$ cat config.mk
export PLATFORM = ihp-sg13g2
export DESIGN_NAME = load_store_unit
export DESIGN_NICKNAME = d
export VERILOG_FILES = /design/src/rtl/riscv_pkg.sv /design/src/rtl/lsu_align.sv /design/src/rtl/load_store_unit.sv
export SDC_FILE = /design/constraint.sdc
export NUM_CORES = 1
export LEC_CHECK = 0
export ABC_AREA = 1
export BUFFER_PORTS_ARGS = -buffer_cell sg13g2_buf_2
export CORE_ASPECT_RATIO = 0.8
export CORE_MARGIN = 35
export CORE_UTILIZATION = 52
export DETAILED_ROUTE_END_ITERATION = 10
export GPL_TIMING_DRIVEN = 0
export PLACE_DENSITY = 0.85
export SLEW_MARGIN = 20
export SYNTH_ARGS = -nofsm -noshare
export SYNTH_HDL_FRONTEND = slang
export SYNTH_SLANG_ARGS = --single-unit
$ cat constraint.sdc
create_clock -name clk -period 1.42 [get_ports clk]
set_clock_uncertainty 0.15 [all_clocks]
set_input_delay 0.213 -clock clk [delete_from_list [all_inputs] [get_ports clk]]
set_output_delay 0.213 -clock clk [all_outputs]
set_load 0.01 [all_outputs]
$ cat src/rtl/riscv_pkg.sv
// Shared types and constants for the load/store unit: FSM states, memory
// funct3 encodings and the request legality check.
package riscv_pkg;

  localparam int RV_XLEN      = 32;
  localparam int LSU_MAX_WAIT = 15;

  typedef enum logic [1:0] {
    IDLE = 2'b00,
    REQ  = 2'b01,
    WAIT = 2'b10,
    DONE = 2'b11
  } lsu_state_t;

  typedef enum logic [2:0] {
    LB  = 3'b000,
    LH  = 3'b001,
    LW  = 3'b010,
    LBU = 3'b100,
    LHU = 3'b101
  } mem_funct3_t;

  // Stores share the size encodings of the signed loads.
  localparam mem_funct3_t SB = LB;
  localparam mem_funct3_t SH = LH;
  localparam mem_funct3_t SW = LW;

  // A request is legal when exactly one of read/write is set, the size is
  // valid for the direction, and the address is naturally aligned.
  function automatic logic access_legal(input logic       rd,
                                        input logic       wr,
                                        input logic [2:0] f3,
                                        input logic [1:0] off);
    logic ok;
    ok = rd ^ wr;
    case (f3)
      LB:      ok = ok;
      LH:      ok = ok & ~off[0];
      LW:      ok = ok & (off == 2'b00);
      LBU:     ok = ok & rd;
      LHU:     ok = ok & rd & ~off[0];
      default: ok = 1'b0;
    endcase
    return ok;
  endfunction

endpackage

$ cat src/rtl/lsu_align.sv
// Load data extraction: picks the addressed byte/halfword lane out of the
// bus word and sign- or zero-extends it according to funct3.
module lsu_align
  import riscv_pkg::*;
#(
  parameter int XLEN = RV_XLEN
) (
  input  logic [XLEN-1:0] rdata,
  input  logic [1:0]      offset,
  input  logic [2:0]      funct3,
  output logic [XLEN-1:0] data
);

  logic [7:0]  byte_lane;
  logic [15:0] half_lane;

  always_comb begin
    byte_lane = rdata[8*offset +: 8];
    half_lane = rdata[16*offset[1] +: 16];
    data      = rdata;
    case (funct3)
      LB:      data = {{(XLEN-8){byte_lane[7]}}, byte_lane};
      LBU:     data = {{(XLEN-8){1'b0}}, byte_lane};
      LH:      data = {{(XLEN-16){half_lane[15]}}, half_lane};
      LHU:     data = {{(XLEN-16){1'b0}}, half_lane};
      default: data = rdata;
    endcase
  end

endmodule

$ cat src/rtl/load_store_unit.sv
// Load/store unit: turns pipeline MemRead/MemWrite requests into single
// bus transactions with byte lanes, timeout and aligned load data.
module load_store_unit
  import riscv_pkg::*;
#(
  parameter int XLEN     = RV_XLEN,
  parameter int MAX_WAIT = LSU_MAX_WAIT
) (
  input  logic            clk,
  input  logic            rst_n,
  input  logic            MemRead,
  input  logic            MemWrite,
  input  logic [2:0]      Funct3,
  input  logic [XLEN-1:0] Addr,
  input  logic [XLEN-1:0] StoreData,
  output logic [XLEN-1:0] ReadDataMem,
  output logic            LoadValid,
  output logic            Stall,
  output logic            AccessErr,
  output logic            bus_req,
  output logic            bus_we,
  output logic [XLEN-1:0] bus_addr,
  output logic [XLEN-1:0] bus_wdata,
  output logic [3:0]      bus_be,
  input  logic            bus_gnt,
  input  logic            bus_rvalid,
  input  logic [XLEN-1:0] bus_rdata
);

  localparam int               CNT_W    = $clog2(MAX_WAIT + 1);
  localparam logic [CNT_W-1:0] CNT_LAST = CNT_W'(MAX_WAIT - 1);
  localparam logic [CNT_W-1:0] CNT_ONE  = CNT_W'(1);

  lsu_state_t       state_q, state_d;
  logic [CNT_W-1:0] cnt_q, cnt_d;
  logic [XLEN-1:0]  addr_q, addr_d;
  logic [1:0]       off_q, off_d;
  logic [2:0]       f3_q, f3_d;
  logic             is_load_q, is_load_d;
  logic [XLEN-1:0]  wdata_q, wdata_d;
  logic [3:0]       be_q, be_d;
  logic [XLEN-1:0]  rdata_q, rdata_d;
  logic             load_valid_q, load_valid_d;
  logic             err_q, err_d;
  logic             bus_req_q, bus_req_d;

  logic             req_any;
  logic             req_legal;
  logic             timeout;
  logic [3:0]       be_new;
  logic [XLEN-1:0]  wdata_new;
  logic [XLEN-1:0]  aligned_data;

  lsu_align #(
    .XLEN(XLEN)
  ) u_align (
    .rdata (bus_rdata),
    .offset(off_q),
    .funct3(f3_q),
    .data  (aligned_data)
  );

  assign req_any   = MemRead | MemWrite;
  assign req_legal = access_legal(MemRead, MemWrite, Funct3, Addr[1:0]);
  assign timeout   = (cnt_q == CNT_LAST);

  // Narrow stores replicate their data to every lane so the slave can pick
  // whichever lane the byte enables select.
  always_comb begin
    be_new    = 4'b1111;
    wdata_new = StoreData;
    case (Funct3[1:0])
      2'b00: begin
        be_new    = 4'b0001 << Addr[1:0];
        wdata_new = {(XLEN/8){StoreData[7:0]}};
      end
      2'b01: begin
        be_new    = 4'b0011 << Addr[1:0];
        wdata_new = {(XLEN/16){StoreData[15:0]}};
      end
      default: begin
        be_new    = 4'b1111;
        wdata_new = StoreData;
      end
    endcase
  end

  always_comb begin
    state_d      = state_q;
    cnt_d        = cnt_q;
    addr_d       = addr_q;
    off_d        = off_q;
    f3_d         = f3_q;
    is_load_d    = is_load_q;
    wdata_d      = wdata_q;
    be_d         = be_q;
    rdata_d      = rdata_q;
    load_valid_d = 1'b0;
    err_d        = 1'b0;
    bus_req_d    = 1'b0;

    case (state_q)
      IDLE: begin
        if (req_legal) begin
          addr_d    = {Addr[XLEN-1:2], 2'b00};
          off_d     = Addr[1:0];
          f3_d      = Funct3;
          is_load_d = MemRead;
          wdata_d   = MemWrite ? wdata_new : '0;
          be_d      = be_new;
          cnt_d     = '0;
          bus_req_d = 1'b1;
          state_d   = REQ;
        end else if (req_any) begin
          err_d = 1'b1;
        end
      end

      REQ: begin
        cnt_d = cnt_q + CNT_ONE;
        if (bus_gnt) begin
          state_d = is_load_q ? WAIT : DONE;
        end else if (timeout) begin
          err_d   = 1'b1;
          state_d = IDLE;
        end else begin
          bus_req_d = 1'b1;
        end
      end

      WAIT: begin
        cnt_d = cnt_q + CNT_ONE;
        if (bus_rvalid) begin
          rdata_d      = aligned_data;
          load_valid_d = 1'b1;
          state_d      = DONE;
        end else if (timeout) begin
          err_d   = 1'b1;
          state_d = IDLE;
        end
      end

      DONE: begin
        state_d = IDLE;
      end

      default: begin
        state_d = IDLE;
      end
    endcase
  end

  always_ff @(posedge clk or negedge rst_n) begin
    if (!rst_n) begin
      state_q      <= IDLE;
      cnt_q        <= '0;
      addr_q       <= '0;
      off_q        <= '0;
      f3_q         <= '0;
      is_load_q    <= 1'b0;
      wdata_q      <= '0;
      be_q         <= '0;
      rdata_q      <= '0;
      load_valid_q <= 1'b0;
      err_q        <= 1'b0;
      bus_req_q    <= 1'b0;
    end else begin
      state_q      <= state_d;
      cnt_q        <= cnt_d;
      addr_q       <= addr_d;
      off_q        <= off_d;
      f3_q         <= f3_d;
      is_load_q    <= is_load_d;
      wdata_q      <= wdata_d;
      be_q         <= be_d;
      rdata_q      <= rdata_d;
      load_valid_q <= load_valid_d;
      err_q        <= err_d;
      bus_req_q    <= bus_req_d;
    end
  end

  // Stall must see a legal request in the same cycle it is presented, so it
  // is the one output decoded combinationally.
  assign Stall = ((state_q == IDLE) && req_legal) || (state_q == REQ) || (state_q == WAIT);

  assign ReadDataMem = rdata_q;
  assign LoadValid   = load_valid_q;
  assign AccessErr   = err_q;
  assign bus_req     = bus_req_q;
  assign bus_we      = bus_req_q & ~is_load_q;
  assign bus_addr    = addr_q;
  assign bus_wdata   = wdata_q;
  assign bus_be      = be_q;

endmodule
==> flow_metrics.py, run 1 <==
metrics = {
    "status": {
        "outcome": "finished, violations left",
        "violations": "fanout limit",
    },
    "clock_tree": {
        "cts_tree": "built",
        "clock_latency_ns": 0.36,
        "htreeDepth": 5,
        "clk_pin_slew_worst_paths_ns": 0.02,
        "cts_buffer_depth": 3,
        "clock-sinks": 113,
        "numCtsBuffers": 49,
        "cts-root-buf": "buf_8",
    },
    "drt": {
        "wl_per_cell_um": 32.77,
        "vias_per_cell": 6.028,
        "first_iter_violations": 594,
        "via_count": 6715,
        "postRouteAntennaNets": 0,
        "metal4_length_um": 3460,
        "drc": 0,
        "firstDrtPassIters": 5,
        "metal3_length_um": 14660,
        "wl_um": 36500,
        "wl_metal2_um": 18320,
    },
    "floorplan": {
        "start_util_pct": 53.22,
        "dieHeight_um": 197.6,
        "coreArea_um2": 19880,
        "taps": 0,
        "ios": 210,
        "fp.dieW_um": 229.5,
        "fp-row-count": 33,
        "dieArea_um2": 45340,
    },
    "critical_path": {
        "crit_required_ns": 1.51,
        "cp-end-kind": "flop",
        "critPathMaxFanout": 8,
        "critPathLaunchType": "flop",
        "crit_arrival_ns": 1.50,
        "worst-setup-path-type": "reg -> reg",
    },
    "power": {
        "powerDensity_nw_per_um2": 1015,
        "peakVddDrop_mv": 14.49,
        "leakagePower_nw": 413.3,
    },
    "place": {
        "hpwlAfterDp_um": 25680,
        "place.gp.congestion": 0.5922,
        "placed_cells": 965,
        "dpl_cell_area_um2": 12870,
        "io_buffers": 206,
    },
    "layout": {
        "final_cell_mix": "buf_2, nand2_1, dfrbpq_1, o21ai_1, inv_1",
        "post-route-cell-area_um2": 15890,
        "drive_above_1_share_pct": 30.70,
        "layout_commonest_cell": "buf_2",
        "final_nets": 1206,
        "diodes": 0,
        "final_cell_count_no_fill": 1114,
        "synthToLayoutAreaGrowth_pct": 50.15,
    },
    "grt": {
        "grt_pass1_wl_um": 51430,
        "grt_max_degree": 17,
        "antenna_found_initial": 0,
        "overflow": 0,
        "grtUsageTotal_pct": 10.33,
        "grt_pass1_vias": 6553,
    },
    "timing": {
        "finalHoldViolations": 0,
        "fmax_mhz": 712.9,
        "tns_ns": 0,
        "fin_crit_ns": 1.403,
        "max_slew_margin_pct": 89.52,
        "holdWs_ns": 0.01392,
        "final.period_utilization_pct": 98.79,
        "finalSetupViolCount": 0,
        "drv_fanout": 1,
        "max_slew.worst_pin.slew_ns": 0.2628,
        "maxSlewViolCount": 0,
    },
    "flow_run": {
        "max_cap_violations": 0,
    },
    "yosys": {
        "synth.distinct_cells": 26,
        "netlist_instances": 701,
        "yosysTopAreaCell": "dfrbpq_1",
        "syn_area_um2": 10580,
        "ys_ff_latch": 113,
        "ys_top_cells_by_area": "dfrbpq_1, nand2_1, o21ai_1",
        "ys_seq_area_share_pct": 52.33,
        "yosysWarnings": 1,
        "synth.avg_cell_area_um2": 15.09,
        "yosys.area.top_type_share_pct": 52.33,
    },
    "worst_hold_path": {
        "hold_class": "in -> reg",
    },
}
## flip-flops by register name, summed over array words and instances, names as in the netlist, 2 cells and up
register	flops
ReadDataMem	32
bus_wdata	32
bus_addr	30
bus_be	4
cnt_q	4
f3_q	3
off_q	2
state_q	2
## critical path: stages, from the launching register on
cell	delay [ns]
dfrbpq_1	0.20
inv_1	0.06
nor2_2	0.07
nand2_1	0.06
buf_4	0.11
inv_2	0.08
buf_4	0.12
buf_4	0.12
o21ai_1	0.10
nor3_2	0.16
nor2b_1	0.05
## report_power, final
group | internal [mW] | switching (mW)
combinational | 2.11 | 2.49
clock | 3.36 | 1.36
sequential | 6.28 | 0.517
## final timing paths
kind	start	endpoint	slack (ns)	cells past startpoint
min	MemWrite	bus_wdata[8]	0.01	4
max reg2reg	state_q[1]	ReadDataMem[31]	0.02	10
min in group asynchronous	rst_n	bus_wdata[3]	0.12	2
min reg2reg	bus_wdata[5]	bus_wdata[5]	0.14	2
max	state_q[1]	ReadDataMem[31]	0.02	10
max in group asynchronous	rst_n	ReadDataMem[14]	0.17	5
## cells by family after synthesis
kind of cell              Yosys count  synth area share, %
AOI/OAI and AO/OA                 156                14.01
xor gates and xnor gates            1               0.1372
buffers and inverters             130                9.656
DFF                               113                52.33
other                               1              0.06860
and+or+nand+nor                   300                23.80
## synthesized netlist by cell type, drive strengths merged
library cell,count
a21oi,26
nand2b,29
tielo,1
and2,1
inv,89
nand2,151
dfrbpq,113
nor2b,38
xnor2,1
nor3,28
buf,41
nand3,17
a21o,12
or2,1
a22oi,13
o21ai,105
nor2,35
## area by class of cell
| type | count | area, µm² |
|---|---|---|
| buffer | 41 | 526.2 |
| clock buffer | 49 | 1504 |
| clock inverter | 15 | 81.65 |
| fill | 750 | 3993 |
| inverter | 89 | 497.1 |
| multi-input combinational | 457 | 4048 |
| sequential | 113 | 5538 |
| tie | 2 | 14.52 |
| timing repair buffer | 348 | 3676 |
## through the flow
stage | util, % | worst slack (ns) | power, mW
6_report | 79.91 | 0.01723 | 16.12
5_1_grt | 79.91 | -0.06233 | 16.83
4_1_cts | 79.46 | 0.01657 | 15.93
3_5_place_dp | 64.74 | -0.4061 | 10.97
3_3_place_gp | 62.66 | -0.5650 | 10.74
2_1_floorplan | - | 0.2616 | 8.945
## routing by layer
metal,global-route usage [%],vias to the layer above,part of all wire (%)
Metal5,0,-,0.16
Metal3,14.87,459,40
Metal1,-,3145,-
Metal2,26.37,3104,50
Metal4,1.374,7,9.5
## timing repair
item,in CTS,in global routing
setup buffers,6,2
hold buffers,77,0
gates resized for setup,16,19
hold endpoints to repair,70,0
setup endpoints to repair,78,65
pin swaps,3,6
Power figures use the tool's default switching activity.
==> run 2: changes to the inputs <==
--- a/config.mk
+++ b/config.mk
@@ -8,7 +8,7 @@
 export ABC_AREA = 1
 export BUFFER_PORTS_ARGS = -buffer_cell sg13g2_buf_2
 export CORE_ASPECT_RATIO = 0.8
-export CORE_MARGIN = 35
+export CORE_MARGIN = 20
 export CORE_UTILIZATION = 52
 export DETAILED_ROUTE_END_ITERATION = 10
 export GPL_TIMING_DRIVEN = 0
==> flow_metrics.py, run 2 (same netlist as run 1, synthesis figures left out) <==
metrics = {
    "drt": {
        "firstDrtPassIters": 5,
        "vias_per_cell": 5.852,
        "drc": 0,
        "metal4_length_um": 3176,
        "via_count": 6525,
        "metal3_length_um": 13210,
        "wl_metal2_um": 15520,
        "wl_per_cell_um": 28.67,
        "postRouteAntennaNets": 0,
        "first_iter_violations": 455,
        "wl_um": 31960,
    },
    "critical_path": {
        "worst-setup-path-type": "reg -> reg",
        "reg2reg_to": "bus_addr[24]",
        "critPathLaunchType": "flop",
        "r2r_setup_slack_ns": 0.04,
        "worst_path_largest_cell_delay_ns": 0.21,
        "endpoint": "bus_addr[24]",
        "reg2reg_depth": 9,
        "crit_buf_inv": 5,
        "cpLargestDelayFamily": "buffers and inverters",
        "cp_common_cell": "buf_4",
        "cp-end-kind": "flop",
        "critPathSlowestCell": "dfrbpq_1",
        "path_cells": "nor2_2 -> inv_2 -> nor2_2 -> buf_8 -> buf_4 -> buf_4 -> buf_4 -> nand2_1 -> o21ai_1",
        "crit_required_ns": 1.49,
        "crit_arrival_ns": 1.45,
        "path_depth": 9,
        "critPathMaxFanout": 8,
        "timing.rr.start": "state_q[0]",
        "critical_path.startpoint": "state_q[0]",
    },
    "flow_run": {
        "max_cap_violations": 0,
    },
    "layout": {
        "diodes": 0,
        "final_nets": 1207,
        "drive_above_1_share_pct": 30.76,
        "final_cell_mix": "buf_2, nand2_1, dfrbpq_1, o21ai_1, inv_1",
        "synthToLayoutAreaGrowth_pct": 49.96,
        "fillCellCount": 762,
        "layout_commonest_cell": "buf_2",
        "post-route-cell-area_um2": 15870,
    },
    "clock_tree": {
        "clock-sinks": 113,
        "numCtsBuffers": 49,
        "clock_latency_ns": 0.36,
        "htreeDepth": 5,
        "clk_pin_slew_worst_paths_ns": 0.02,
        "cts_tree": "built",
        "cts-root-buf": "buf_8",
        "cts_buffer_depth": 3,
    },
    "floorplan": {
        "ios": 210,
        "dieHeight_um": 167.6,
        "start_util_pct": 53.38,
        "fp.dieW_um": 199.5,
        "fp-row-count": 33,
        "dieArea_um2": 33430,
        "coreArea_um2": 19820,
        "taps": 0,
    },
    "power": {
        "power.total_mw": 15.96,
        "peakVddDrop_mv": 20.53,
        "powerDensity_nw_per_um2": 1006,
        "leakagePower_nw": 409.3,
    },
    "timing": {
        "finalSetupViolCount": 0,
        "fmax_mhz": 725.6,
        "fin_crit_ns": 1.378,
        "max_slew_margin_pct": 89.52,
        "maxSlewViolCount": 0,
        "final.period_utilization_pct": 97.05,
        "max_slew.worst_pin.slew_ns": 0.2627,
        "timing.final.ws_setup_ns": 0.04192,
        "drv_fanout": 1,
        "finalHoldViolations": 0,
        "tns_ns": 0,
    },
    "grt": {
        "grt_pass1_vias": 6471,
        "grt_pass1_wl_um": 47120,
        "antenna_found_initial": 0,
        "grtUsageTotal_pct": 12.62,
        "grt_max_degree": 17,
        "overflow": 0,
    },
    "place": {
        "dpl_cell_area_um2": 12860,
        "place_ws_ns": -0.5527,
        "hpwlAfterDp_um": 22090,
        "io_buffers": 206,
        "place.gp.congestion": 0.6068,
    },
    "status": {
        "violations": "fanout limit",
        "outcome": "finished, violations left",
    },
    "worst_hold_path": {
        "hold_class": "in -> reg",
    },
}
run 2: where the power goes:
part | switching (mW) | internal, mW
combinational | 2.35 | 2.12
clock | 1.35 | 3.36
sequential | 0.491 | 6.28
run 2: layer usage:
layer	part of all wire (%)	track usage [%]
Metal4	9.9	1.772
Metal3	41	18.69
Metal2	49	31.58
Metal5	0.15	0
run 2: worst min-delay path by stage:
stage / from / to / cells after the start / slack, ns
final: MemWrite / bus_wdata[8] / 4 / 0.01
after global routing: MemWrite / bus_wdata[8] / 4 / 0.01
after CTS: Addr[0] / bus_be[2] / 5 / 0.003
after detailed placement: bus_wdata[13] / bus_wdata[13] / 2 / 0.13
after global placement: bus_wdata[0] / bus_wdata[0] / 2 / 0.13
after floorplan: cnt_q[3] / cnt_q[3] / 2 / 0.12
run 2: repair_timing:
action,CTS,global route
setup buffers,3,11
setup endpoints to repair,71,61
hold endpoints to repair,68,0
resized for setup,20,16
pin swaps,3,6
hold buffers,74,0
run 2: cell type report:
cell class / count / area (µm²) / area share (%)
flip-flops and latches: 113 / 5536 / 34.89
multi-input cells: 457 / 4044 / 25.49
repair buffers: 349 / 3660 / 23.07
clock buffers: 49 / 1504 / 9.481
plain buffers: 41 / 526.2 / 3.317
inverters: 89 / 499.0 / 3.145
clock inverters: 15 / 81.65 / 0.5146
tie cells: 2 / 14.52 / 0.09149
run 2: worst min-delay path, cell delays in order:
cell and delay, ns:
buf_2 0.07, buf_1 0.09, o21ai_1 0.06, o21ai_1 0.06
run 2: per-stage QoR:
| stage | instances | hold slack, ns | utilization (%) |
|---|---|---|---|
| global route | 1115 | 0.009952 | 80.05 |
| CTS | 1104 | 0.003127 | 79.32 |
| finish | 1115 | 0.01043 | 80.05 |
| detailed placement | 963 | 0.1315 | 64.86 |
| floorplan | 702 | 0.1156 | - |
| global placement | 908 | 0.1269 | 62.85 |
==> run 3: changes to the inputs <==
--- a/config.mk
+++ b/config.mk
@@ -16,4 +16,5 @@
 export SLEW_MARGIN = 20
 export SYNTH_ARGS = -nofsm -noshare
 export SYNTH_HDL_FRONTEND = slang
+export SYNTH_HIERARCHICAL = 1
 export SYNTH_SLANG_ARGS = --single-unit
==> flow_metrics.py, run 3 <==
metrics = {
    "status": {
        "outcome": "finished, violations left",
        "violations": "fanout limit",
    },
    "timing": {
        "finalSetupViolCount": 0,
        "fin_crit_ns": 1.380,
        "finalHoldViolations": 0,
        "maxSlewViolCount": 0,
        "max_slew_margin_pct": 89.69,
        "drv_fanout": 1,
        "fmax_mhz": 724.5,
        "max_slew.worst_pin.slew_ns": 0.2585,
        "final.period_utilization_pct": 97.20,
        "tns_ns": 0,
    },
    "drt": {
        "via_count": 6331,
        "postRouteAntennaNets": 0,
        "wl_per_cell_um": 31.39,
        "firstDrtPassIters": 5,
        "drc": 0,
        "wl_um": 33250,
        "vias_per_cell": 5.978,
        "first_iter_violations": 561,
    },
    "floorplan": {
        "dieArea_um2": 33660,
        "fp-row-count": 33,
        "taps": 0,
        "start_util_pct": 53.53,
        "dieHeight_um": 168.1,
        "coreArea_um2": 19940,
        "fp.dieW_um": 200.2,
        "ios": 210,
    },
    "grt": {
        "grt_max_degree": 17,
        "antenna_found_initial": 0,
        "overflow": 0,
        "grtUsageTotal_pct": 12.89,
        "grt_pass1_vias": 6308,
        "gr-usage-metal4_pct": 0.5908,
        "grt_use_metal2_pct": 33.74,
        "grt_pass1_wl_um": 48720,
        "grt_busiest_layer": "Metal2",
        "use_metal3_pct": 18.86,
    },
    "clock_tree": {
        "numCtsBuffers": 49,
        "clock-sinks": 113,
        "clock_latency_ns": 0.36,
        "cts-root-buf": "buf_8",
        "cts_tree": "built",
        "clk_pin_slew_worst_paths_ns": 0.03,
        "cts_buffer_depth": 3,
        "htreeDepth": 5,
    },
    "layout": {
        "final_cell_mix": "buf_2, nand2_1, dfrbpq_1, dlygate4sd3_1, inv_1",
        "final_cell_count_no_fill": 1059,
        "final_core_utilization_pct": 80.60,
        "final_nets": 1151,
        "drive_above_1_share_pct": 31.35,
        "post-route-cell-area_um2": 16070,
        "synthToLayoutAreaGrowth_pct": 50.58,
        "layout_commonest_cell": "buf_2",
        "diodes": 0,
    },
    "yosys": {
        "ys_seq_area_share_pct": 51.87,
        "netlist_top_cells_count": "nand2_1, dfrbpq_1, nand3_1, o21ai_1, inv_1",
        "yosysTopAreaCell": "dfrbpq_1",
        "synth.avg_cell_area_um2": 16.57,
        "yosys.area.top_type_share_pct": 51.87,
        "post-synth-top-count-cell": "nand2_1",
        "ys_ff_latch": 113,
        "synth_flop_cell": "dfrbpq_1",
        "ys_top_cells_by_area": "dfrbpq_1, nand2_1, mux2_1",
        "yosysWarnings": 4,
        "synth.distinct_cells": 30,
        "syn_area_um2": 10670,
        "netlist_instances": 644,
    },
    "critical_path": {
        "critPathMaxFanout": 8,
        "crit_required_ns": 1.51,
        "reg2reg_depth": 10,
        "reg2reg_to": "ReadDataMem[20]",
        "worst_path_largest_cell_delay_ns": 0.20,
        "critPathSlowestCell": "dfrbpq_2",
        "timing.rr.start": "f3_q[1]",
        "critPathLaunchType": "flop",
        "cp_common_cell": "buf_8",
        "path_cells": "buf_16 -> buf_4 -> nor2_2 -> buf_8 -> nand3_1 -> buf_4 -> buf_8 -> buf_8 -> nand3_1 -> mux2_1",
        "crit_arrival_ns": 1.47,
        "r2r_setup_slack_ns": 0.04,
        "worst-setup-path-type": "reg -> reg",
        "cp-end-kind": "flop",
    },
    "place": {
        "placed_cells": 902,
        "place.gp.congestion": 0.5987,
        "hpwlAfterDp_um": 21080,
        "dpl_cell_area_um2": 12920,
        "io_buffers": 205,
    },
    "worst_hold_path": {
        "hold_depth": 5,
        "hold_class": "in -> reg",
        "min-delay-start": "StoreData[30]",
        "hold_path_end": "bus_wdata[30]",
    },
    "power": {
        "leakagePower_nw": 427.4,
        "peakVddDrop_mv": 19.47,
        "powerDensity_nw_per_um2": 1018,
        "power.total_mw": 16.36,
    },
    "flow_run": {
        "max_cap_violations": 0,
    },
}
-- run 3: stage by stage --
| step | setup WS, ns | hold slack (ns) |
|---|---|---|
| 6_report | 0.03979 | 0.01567 |
| 5_1_grt | -0.02572 | 0.004190 |
| 4_1_cts | 0.003585 | 0.0008412 |
| 3_5_place_dp | -0.5459 | 0.1341 |
| 3_3_place_gp | -0.6193 | 0.1312 |
| 2_1_floorplan | 0.3175 | 0.1264 |
-- run 3: worst max-delay path by stage --
| stage | from | to | slack [ns] | cells after the start |
|---|---|---|---|---|
| floorplan | Funct3[1] | bus_wdata[26] | 0.32 | 11 |
| global placement | rst_n | bus_addr[20] | -0.62 | 1 |
| detailed placement | Funct3[2] | bus_be[3] | -0.55 | 13 |
| CTS | state_q[1] | ReadDataMem[13] | 0.004 | 8 |
| global route | off_q[0] | ReadDataMem[17] | -0.03 | 9 |
| finish | f3_q[1] | ReadDataMem[20] | 0.04 | 10 |
-- run 3: cell families (layout without fill, tap and decap cells) --
kind of cell    count (synthesis)  in the layout  share of synthesized area, %
simple gates                  302            302                         22.85
flops                         113            113                         51.87
xor+xnor                        1              1                        0.1360
compound gates                 83             83                         7.206
other cells                     1              2                       0.06801
buf+inv                       104            518                         11.07
mux                            40             40                         6.801
-- run 3: timing repair --
item	CTS	global route
resized for setup	24	17
setup buffers	3	9
pin swaps	4	7
hold buffers	82	0
endpoints found under the hold margin	78	0
endpoints found under the setup margin	93	54
gates cloned	0	0
-- run 3: where the power goes --
part	switching (mW)	total [mW]	internal, mW
clock network	1.36	4.73	3.36
registers	0.610	6.98	6.37
logic	2.35	4.65	2.31
total	4.32	16.4	12.0
-- run 3: per-layer routing --
metal | part of all wire [%] | routed length (µm)
Metal4 | 7.0 | 2321
Metal2 | 52 | 17190
Metal5 | 0.12 | 40
Metal3 | 41 | 13690
-- run 3: critical path: cells and delay by family, from the launching register on --
family,cells,cell delay (ns)
buf+inv,6,0.51
flops,1,0.20
mux,1,0.18
simple gates,3,0.21
-- run 3: final cells by class --
class,instances,area [µm²]
plain buffers,38,774.7
clock buffers,49,1504
clock inverters,15,81.65
fillers,698,3868
inverters,65,395.5
multi-input cells,426,3955
flip-flops and latches,113,5543
tie cells,2,14.52
repair buffers,351,3801
